===== src/rtl/apb_master_arbiter.sv =====
// Two-requester round-robin APB master with registered outputs.
// Optional ACCESS-phase timeout: define APB_TIMEOUT_EN.
module apb_master_arbiter #(
  parameter int ADDR_WIDTH     = 16,
  parameter int DEC_LSB        = 12,
  parameter int TIMEOUT_CYCLES = 255
) (
  input  logic                  PCLK,
  input  logic                  PRESETn,
  input  logic                  req0,
  input  logic [ADDR_WIDTH-1:0] addr0,
  input  logic                  write0,
  input  logic [31:0]           wdata0,
  output logic                  ack0,
  output logic [31:0]           rdata0,
  output logic                  err0,
  input  logic                  req1,
  input  logic [ADDR_WIDTH-1:0] addr1,
  input  logic                  write1,
  input  logic [31:0]           wdata1,
  output logic                  ack1,
  output logic [31:0]           rdata1,
  output logic                  err1,
  output logic                  PSEL,
  output logic                  PENABLE,
  output logic [ADDR_WIDTH-1:0] PADDR,
  output logic                  PWRITE,
  output logic [31:0]           PWDATA,
  output logic [3:0]            DECODE4BIT,
  input  logic                  PREADY,
  input  logic [31:0]           PRDATA,
  input  logic                  PSLVERR
);

  typedef enum logic [1:0] {
    IDLE,
    SETUP,
    ACCESS
  } state_t;

  localparam logic [15:0] TO_LIMIT =
    16'(TIMEOUT_CYCLES - 1);

  state_t state;
  logic   owner;
  logic   last_grant;
  logic   elig0;
  logic   elig1;
  logic   pick;
  logic   done;
  logic   fin_err;
  logic [31:0] fin_rdata;
  logic [ADDR_WIDTH-1:0] a_sel;

`ifdef APB_TIMEOUT_EN
  logic [15:0] cnt;
`else
  logic unused_cfg;
  assign unused_cfg = ^TO_LIMIT;
`endif

  // A requester being acked this cycle is masked so it cannot win again
  assign elig0 = req0 & ~ack0;
  assign elig1 = req1 & ~ack1;
  assign a_sel = pick ? addr1 : addr0;

  always_comb begin
    pick = 1'b0;
    unique case (1'b1)
      (elig0 & elig1):  pick = ~last_grant;
      (elig1 & ~elig0): pick = 1'b1;
      default:          pick = 1'b0;
    endcase
  end

  always_comb begin
    done      = PREADY;
    fin_rdata = PWRITE ? '0 : PRDATA;
    fin_err   = PSLVERR;
`ifdef APB_TIMEOUT_EN
    if (!PREADY && cnt == TO_LIMIT) begin
      done      = 1'b1;
      fin_rdata = '0;
      fin_err   = 1'b1;
    end
`endif
  end

  always_ff @(posedge PCLK or negedge PRESETn) begin
    if (!PRESETn) begin
      state      <= IDLE;
      owner      <= 1'b0;
      last_grant <= 1'b1;
      PSEL       <= 1'b0;
      PENABLE    <= 1'b0;
      PADDR      <= '0;
      PWRITE     <= 1'b0;
      PWDATA     <= '0;
      DECODE4BIT <= '0;
      ack0       <= 1'b0;
      ack1       <= 1'b0;
      rdata0     <= '0;
      rdata1     <= '0;
      err0       <= 1'b0;
      err1       <= 1'b0;
`ifdef APB_TIMEOUT_EN
      cnt        <= '0;
`endif
    end else begin
      ack0 <= 1'b0;
      ack1 <= 1'b0;
      case (state)
        IDLE: begin
          if (elig0 | elig1) begin
            owner      <= pick;
            last_grant <= pick;
            PSEL       <= 1'b1;
            PADDR      <= a_sel;
            PWRITE     <= pick ? write1 : write0;
            PWDATA     <= pick ? wdata1 : wdata0;
            DECODE4BIT <= a_sel[DEC_LSB +: 4];
            state      <= SETUP;
          end
        end
        SETUP: begin
          PENABLE <= 1'b1;
          state   <= ACCESS;
`ifdef APB_TIMEOUT_EN
          cnt     <= '0;
`endif
        end
        ACCESS: begin
          if (done) begin
            PSEL    <= 1'b0;
            PENABLE <= 1'b0;
            state   <= IDLE;
            if (owner) begin
              ack1   <= 1'b1;
              rdata1 <= fin_rdata;
              err1   <= fin_err;
            end else begin
              ack0   <= 1'b1;
              rdata0 <= fin_rdata;
              err0   <= fin_err;
            end
          end
`ifdef APB_TIMEOUT_EN
          else begin
            cnt <= cnt + 16'd1;
          end
`endif
        end
        default: state <= IDLE;
      endcase
    end
  end

endmodule


===== config.mk =====
export PLATFORM = ihp-sg13g2
export DESIGN_NAME = apb_master_arbiter
export DESIGN_NICKNAME = d
export VERILOG_FILES = /design/src/rtl/apb_master_arbiter.sv
export SDC_FILE = /design/constraint.sdc
export NUM_CORES = 1
export LEC_CHECK = 0
export BUFFER_PORTS_ARGS = -buffer_cell sg13g2_buf_1
export CAP_MARGIN = 10
export CORE_MARGIN = 17
export CORE_UTILIZATION = 35
export CTS_BUF_LIST = sg13g2_buf_8
export CTS_CLUSTER_SIZE = 5
export DETAILED_ROUTE_END_ITERATION = 12
export PLACE_DENSITY_LB_ADDON = 0.12
export SLEW_MARGIN = 20
export SYNTH_ARGS = -nofsm -noshare
export SYNTH_HDL_FRONTEND = slang
export SYNTH_SLANG_ARGS = --single-unit

===== constraint.sdc =====
create_clock -name PCLK -period 3.39 [get_ports PCLK]
set_clock_uncertainty 0.2 [all_clocks]
set_input_delay 0.678 -clock PCLK [delete_from_list [all_inputs] [get_ports PCLK]]
set_output_delay 0.678 -clock PCLK [all_outputs]
set_load 0.03 [all_outputs]

==> results of run 1 <==
==> final timing paths <==
kind / slack [ns] / cells after the start / from / endpoint
max in group asynchronous: 1.73 / 4 / PRESETn / rdata0[21]
hold / removal: 0.10 / 2 / PWDATA[11] / PWDATA[11]
hold reg to reg: 0.10 / 2 / PWDATA[11] / PWDATA[11]
setup reg to reg: 1.77 / 7 / PWRITE / rdata1[21]
setup / recovery: 1.53 / 6 / PREADY / rdata1[20]
min in group asynchronous: 0.46 / 1 / PRESETn / PWDATA[13]
==> state kept, by name, indices dropped and copies added (netlist names) <==
name	flops
PADDR	16
PENABLE	1
PSEL	1
PWDATA	32
PWRITE	1
ack0	1
ack1	1
err0	1
err1	1
last_grant	1
owner	1
rdata0	32
rdata1	32
state	2
==> Yosys cell counts (2+ instances only) <==
cell type | n | area (um2)
nor2b_1 | 33 | 299
mux2_2 | 4 | 79.8
buf_2 | 4 | 36.3
nor2b_2 | 2 | 25.4
nand3_1 | 98 | 889
a21o_1 | 2 | 25.4
buf_4 | 12 | 174
dfrbpq_1 | 123 | 6030
nor2_2 | 2 | 21.8
buf_8 | 13 | 307
nand2b_1 | 2 | 18.1
nor2_1 | 2 | 14.5
inv_1 | 2 | 10.9
buf_1 | 5 | 36.3
and3_1 | 2 | 25.4
mux2_1 | 63 | 1140
buf_16 | 6 | 272
nand2_1 | 98 | 711
==> area by class of cell <==
class / count / area share [%]
Sequential cell: 123 / 46.9
Multi-Input combinational cell: 314 / 25.8
Timing Repair Buffer: 320 / 18.1
Clock buffer: 49 / 8.99
Clock inverter: 5 / 0.212
Inverter: 2 / 0.0847
==> worst max-delay path: stages <==
cell and delay (ns):
buf_1 0.06, nor2b_2 0.12, and3_1 0.30, buf_2 0.20
buf_1 0.24, mux2_2 0.23
==> where the power goes <==
part	internal (mW)	switching [mW]
logic	0.667	1.28
clock network	1.06	0.477
registers	2.93	0.249
==> routing by layer <==
layer | track usage (%) | vias up | wire length (um)
Metal5 | 0 | - | 0
Metal4 | 0 | 0 | 109
Metal3 | 13.4 | 26 | 11800
Metal2 | 17.4 | 2022 | 11900
Metal1 | - | 2381 | -
==> kinds of logic after synthesis <==
kind of cell | after synthesis | synth area share (%)
flops | 123 | 59.2
buf+inv | 42 | 8.22
compound gates | 5 | 0.534
mux | 67 | 12.0
simple gates | 242 | 20.0
==> impl_results.md, run 1 <==
* Status: finished with violations
* Failing checks: fanout limit
* Seq. cell area at 0.00603 mm2
* Hold Path Class: reg2reg
* H-tree depth at 5
* Sink Count at 123
* Initial DRC Count at roughly 140
* Chip Width at ~200 um
* DRC violations left at 0
* Final WS setup at 1.53 ns
* Synthesis-to-finish area growth at 26.4%
* Mean post-synth cell area at 21.2 um2
* Clock Root Buffer: buf_8
* Max clock buf depth at 3
* Post-Syn Area at 0.0102 mm2
* CTS resizes at 0
* Hold Fails Final Rpt at 0
* Most common cell after layout, fill and taps aside: buf_1
* Input/output buffers at 258
* Ant. Diodes at 0
* IO Pins at approximately 260
* Placer Congestion at about 0.61
* Starting Density at 36.0%
* Req. time, crit path at 3.37 ns
* Initial antenna violation count at 0
* Post-CTS Setup Bufs at 0
* Finish-stage setup viols at 0
* Netlist cell types at 24
* Mapped Cells at 479
* Drt wl/cell at 29.2 um
* GRT Util Overall at roughly 7.6%
* Drt pass-1 iters at 4
* Final worst-path cycle share at a little over half
* Crit Path Max Fanout at 8
* Utilization after layout at 45.5%
* Crit end category: flop
* Reg clk slew, reported paths at 0.02 ns
* Post-route ant nets at 0
* Cell Area, Placed at 0.0117 mm2
* Minimum clock period at 1.86 ns
* Routed WL at between 20000 and 25000 um
* Max-cap violation count at 0
* Proportion of layout cells with a drive suffix above 1 at 7.26%
* Placed Instances at 759
* Synthesis-stage register bit count at 123
* RSZ-0062 raised after global routing: false
* CTS Hold Bufs at 0
* Most frequent cells in the layout: 319 x buf_1, 123 x dfrbpq_1, 98 x nand2_1, 98 x nand3_1, 63 x mux2_1
* Max-fanout violation count at 1
* Finished Cell Area at 0.0129 mm2
* Main flop type after synthesis: dfrbpq_1
* Worst slew pin tran at 0.266 ns
* Power, Total at around 6.7 mW
* Slew Limit Fails at 0
* Worst slack, placed at 1.20 ns
* Vert. Die Dim at 205 um
* Largest net degree at the start of global routing at 17
* Relative slew slack at 89.4%
* Layout Cells excl Fill at around 810
* Setup TNS Final at 0 ns
* Pwr dens at ~520 mW/mm2
* Global-route wire length before repair at ~36000 um
* Post-synthesis sequential area ratio at 59.2%
* Multi-input gate area at roughly 0.0033 mm2
* Die area at 0.0418 mm2
* Row count at 44
* Worst vdd ir at 6.29 mV
* Setup CP Type: in2reg
* Vias in the first global route at 5037
* CTS tree: built
* Tapcell Cnt at 0
* Syn_nets at 615
* Fill cells at 1713
* HPWL Detailed at 19600 um
* Yosys Warn Count at 1
* Via density at around 5.4
* Final Hold Slack at 0.104 ns
* # nets final at ~950
* Later-pin clock latency in the skew report at roughly 0.3 ns
* Setup crit start kind: input port
* CTS Buf Count at 49
* Vias at 4429
* CP arrival at approximately 1.8 ns
* GRT overflow at 0
* Max Fclk at 538 MHz
* Core ar. at 0.0283 mm2
* Leakage at 1040 nW
Note: power is estimated with default switching activity, not from simulation.
==> inputs of run 2 (changes only) <==
Clock period 3.39 ns to 1.49 ns, I/O delays scaled along.
==> run 2 against run 1 <==
The flow still finishes with violations (fanout limit). Flip-flop and latch count stayed put. Clock power is 130% higher. Count of clock-buffer cells in the layout stayed put. Hold slack worse by 0.084 ns. Non-clock buffer count is 107 higher. Power is 130% higher. Critical endpoint is now PADDR[14]. Core utilization is 6.9 points higher. Worst setup slack worse by 1.4 ns. Global-route usage is 0.96 points higher. First-iteration DRC count is 49% higher. Highest routed layer unchanged.
==> impl_results.md, run 2 (synthesized netlist as in run 1, its figures left out) <==
* H-tree depth at 5
* Max clock buf depth at 3
* Max-fanout violation count at 1
* Row count at 44
* Post-route ant nets at 0
* Tapcell Cnt at 0
* Initial DRC Count at 213
* # nets final at 1053
* Final Hold Slack at 0.0206 ns
* Largest regs: PWDATA x32, rdata0 x32, rdata1 x32
* Metal4 usage at 0.128%
* Placer Congestion at 0.605
* Metal2 GRT Util at 21.2%
* Status: finished with violations
* Gr busiest metal: Metal2
* Input/output buffers at 258
* Crit end category: flop
* RSZ-0062 raised after global routing: false
* Placed Instances at 772
* Global-route wire length before repair at 40200 um
* Hold Path Class: in2reg
* Slew Limit Fails at 0
* DRC violations left at 0
* Vias in the first global route at 5440
* Cell Area, Placed at 0.0121 mm2
* HPWL Detailed at 19700 um
* Largest net degree at the start of global routing at 17
* Setup CP Type: reg2reg
* Most frequent cells in the layout: 290 x buf_1, 123 x dfrbpq_1, 98 x nand2_1, 98 x nand3_1, 95 x dlygate4sd3_1
* Relative slew slack at approximately nine tenths
* Finish-stage setup viols at 0
* Max Fclk at 714 MHz
* Starting Density at roughly 36%
* Initial antenna violation count at 0
* Failing checks: fanout limit
* Reg2reg path depth at 6
* Reg clk slew, reported paths at 0.02 ns
* Leakage at 971 nW
* CP arrival at ~1.4 ns
* Internal reg-to-reg setup slack at 0.09 ns
* GRT Util Overall at under 10%
* Vias at 5005
* Ant. Diodes at 0
* Clock Root Buffer: buf_8
* Grt Metal3 use at approximately 14%
* Synthesis-to-finish area growth at 45.4%
* Max-cap violation count at 0
* Setup TNS Final at 0 ns
* Sink Count at 123
* Worst vdd ir at 13.1 mV
* CTS tree: built
* Setup crit start kind: flop
* Routed WL at 26800 um
* Crit. Startpoint: state[1]
* Chip Width at slightly above 200 um
* Worst slew pin tran at 0.223 ns
* Post-CTS Setup Bufs at 0
* Drt wl/cell at 29.1 um
* Proportion of layout cells with a drive suffix above 1 at 10.9%
* Finished Cell Area at 0.0148 mm2
* Die area at 0.0418 mm2
* IO Pins at 259
* Layout Cells excl Fill at 920
* Req. time, crit path at 1.47 ns
* Most common cell after layout, fill and taps aside: buf_1
* Hold Fails Final Rpt at 0
* CTS Buf Count at 49
* Crit Path Max Fanout at 5
* Drt pass-1 iters at 4
* Core ar. at 0.0283 mm2
* GRT overflow at 0
* Minimum clock period at 1.40 ns
* RR Startpoint: state[1]
* Vert. Die Dim at 205 um
* RR Endpoint: PADDR[14]
* Worst Setup EP: PADDR[14]
* Via density at 5.44
* Final worst-path cycle share at 94.1%
* Later-pin clock latency in the skew report at 0.30 ns
* Pwr dens at 1050 mW/mm2
run 2: layer usage:
metal   vias up  wire length, um
Metal5        -                0
Metal2     2291            13800
Metal3      118            12200
Metal1     2596                -
Metal4        0              797
run 2: worst min path at each step:
stage	start	end	slack, ns	cells past startpoint
after floorplan	last_grant	last_grant	0.1	1
after global placement	PWDATA[31]	PWDATA[31]	0.09	2
after detailed placement	PWDATA[11]	PWDATA[11]	0.1	2
after CTS	addr1[7]	PADDR[7]	0.001	3
after global routing	wdata1[11]	PWDATA[11]	0.009	3
final	wdata1[11]	PWDATA[11]	0.02	3
run 2: repair_timing:
| action | in CTS | in global routing |
|---|---|---|
| hold endpoints to repair | 51 | 2 |
| hold buffers | 93 | 2 |
| resized for setup | 0 | 1 |
| setup endpoints to repair | 0 | 1 |
run 2: cell type report:
type,instances,area [um2]
Sequential cell,123,6030
Clock buffer,49,1160
Inverter,2,10.9
Multi-Input combinational cell,314,3310
Fill cell,1509,13500
Clock inverter,5,27.2
Timing Repair Buffer,427,4260
run 2: metrics by stage:
step / util [%] / power, mW / setup WS [ns]
floorplan: - / 10.6 / 0.296
global placement: 42.7 / 12.0 / 0.0866
detailed placement: 42.7 / 12.0 / 0.0599
CTS: 52.3 / 15.7 / 0.0736
global route: 52.4 / 16.3 / 0.00156
finish: 52.4 / 15.6 / 0.0885
run 2: worst max-delay path, cell delays in order, from the launching register on:
cell and delay, ns:
dfrbpq_1 0.23, nor2_2 0.11, and3_1 0.16, buf_1 0.11
nand2_1 0.06, nand3_1 0.04, dlygate4sd3_1 0.37
run 2: power breakdown:
| part | total [mW] | internal, mW | switching (mW) |
|---|---|---|---|
| Clock | 3.53 | 2.41 | 1.12 |
| Combinational | 4.85 | 1.86 | 2.99 |
| Sequential | 7.23 | 6.66 | 0.573 |
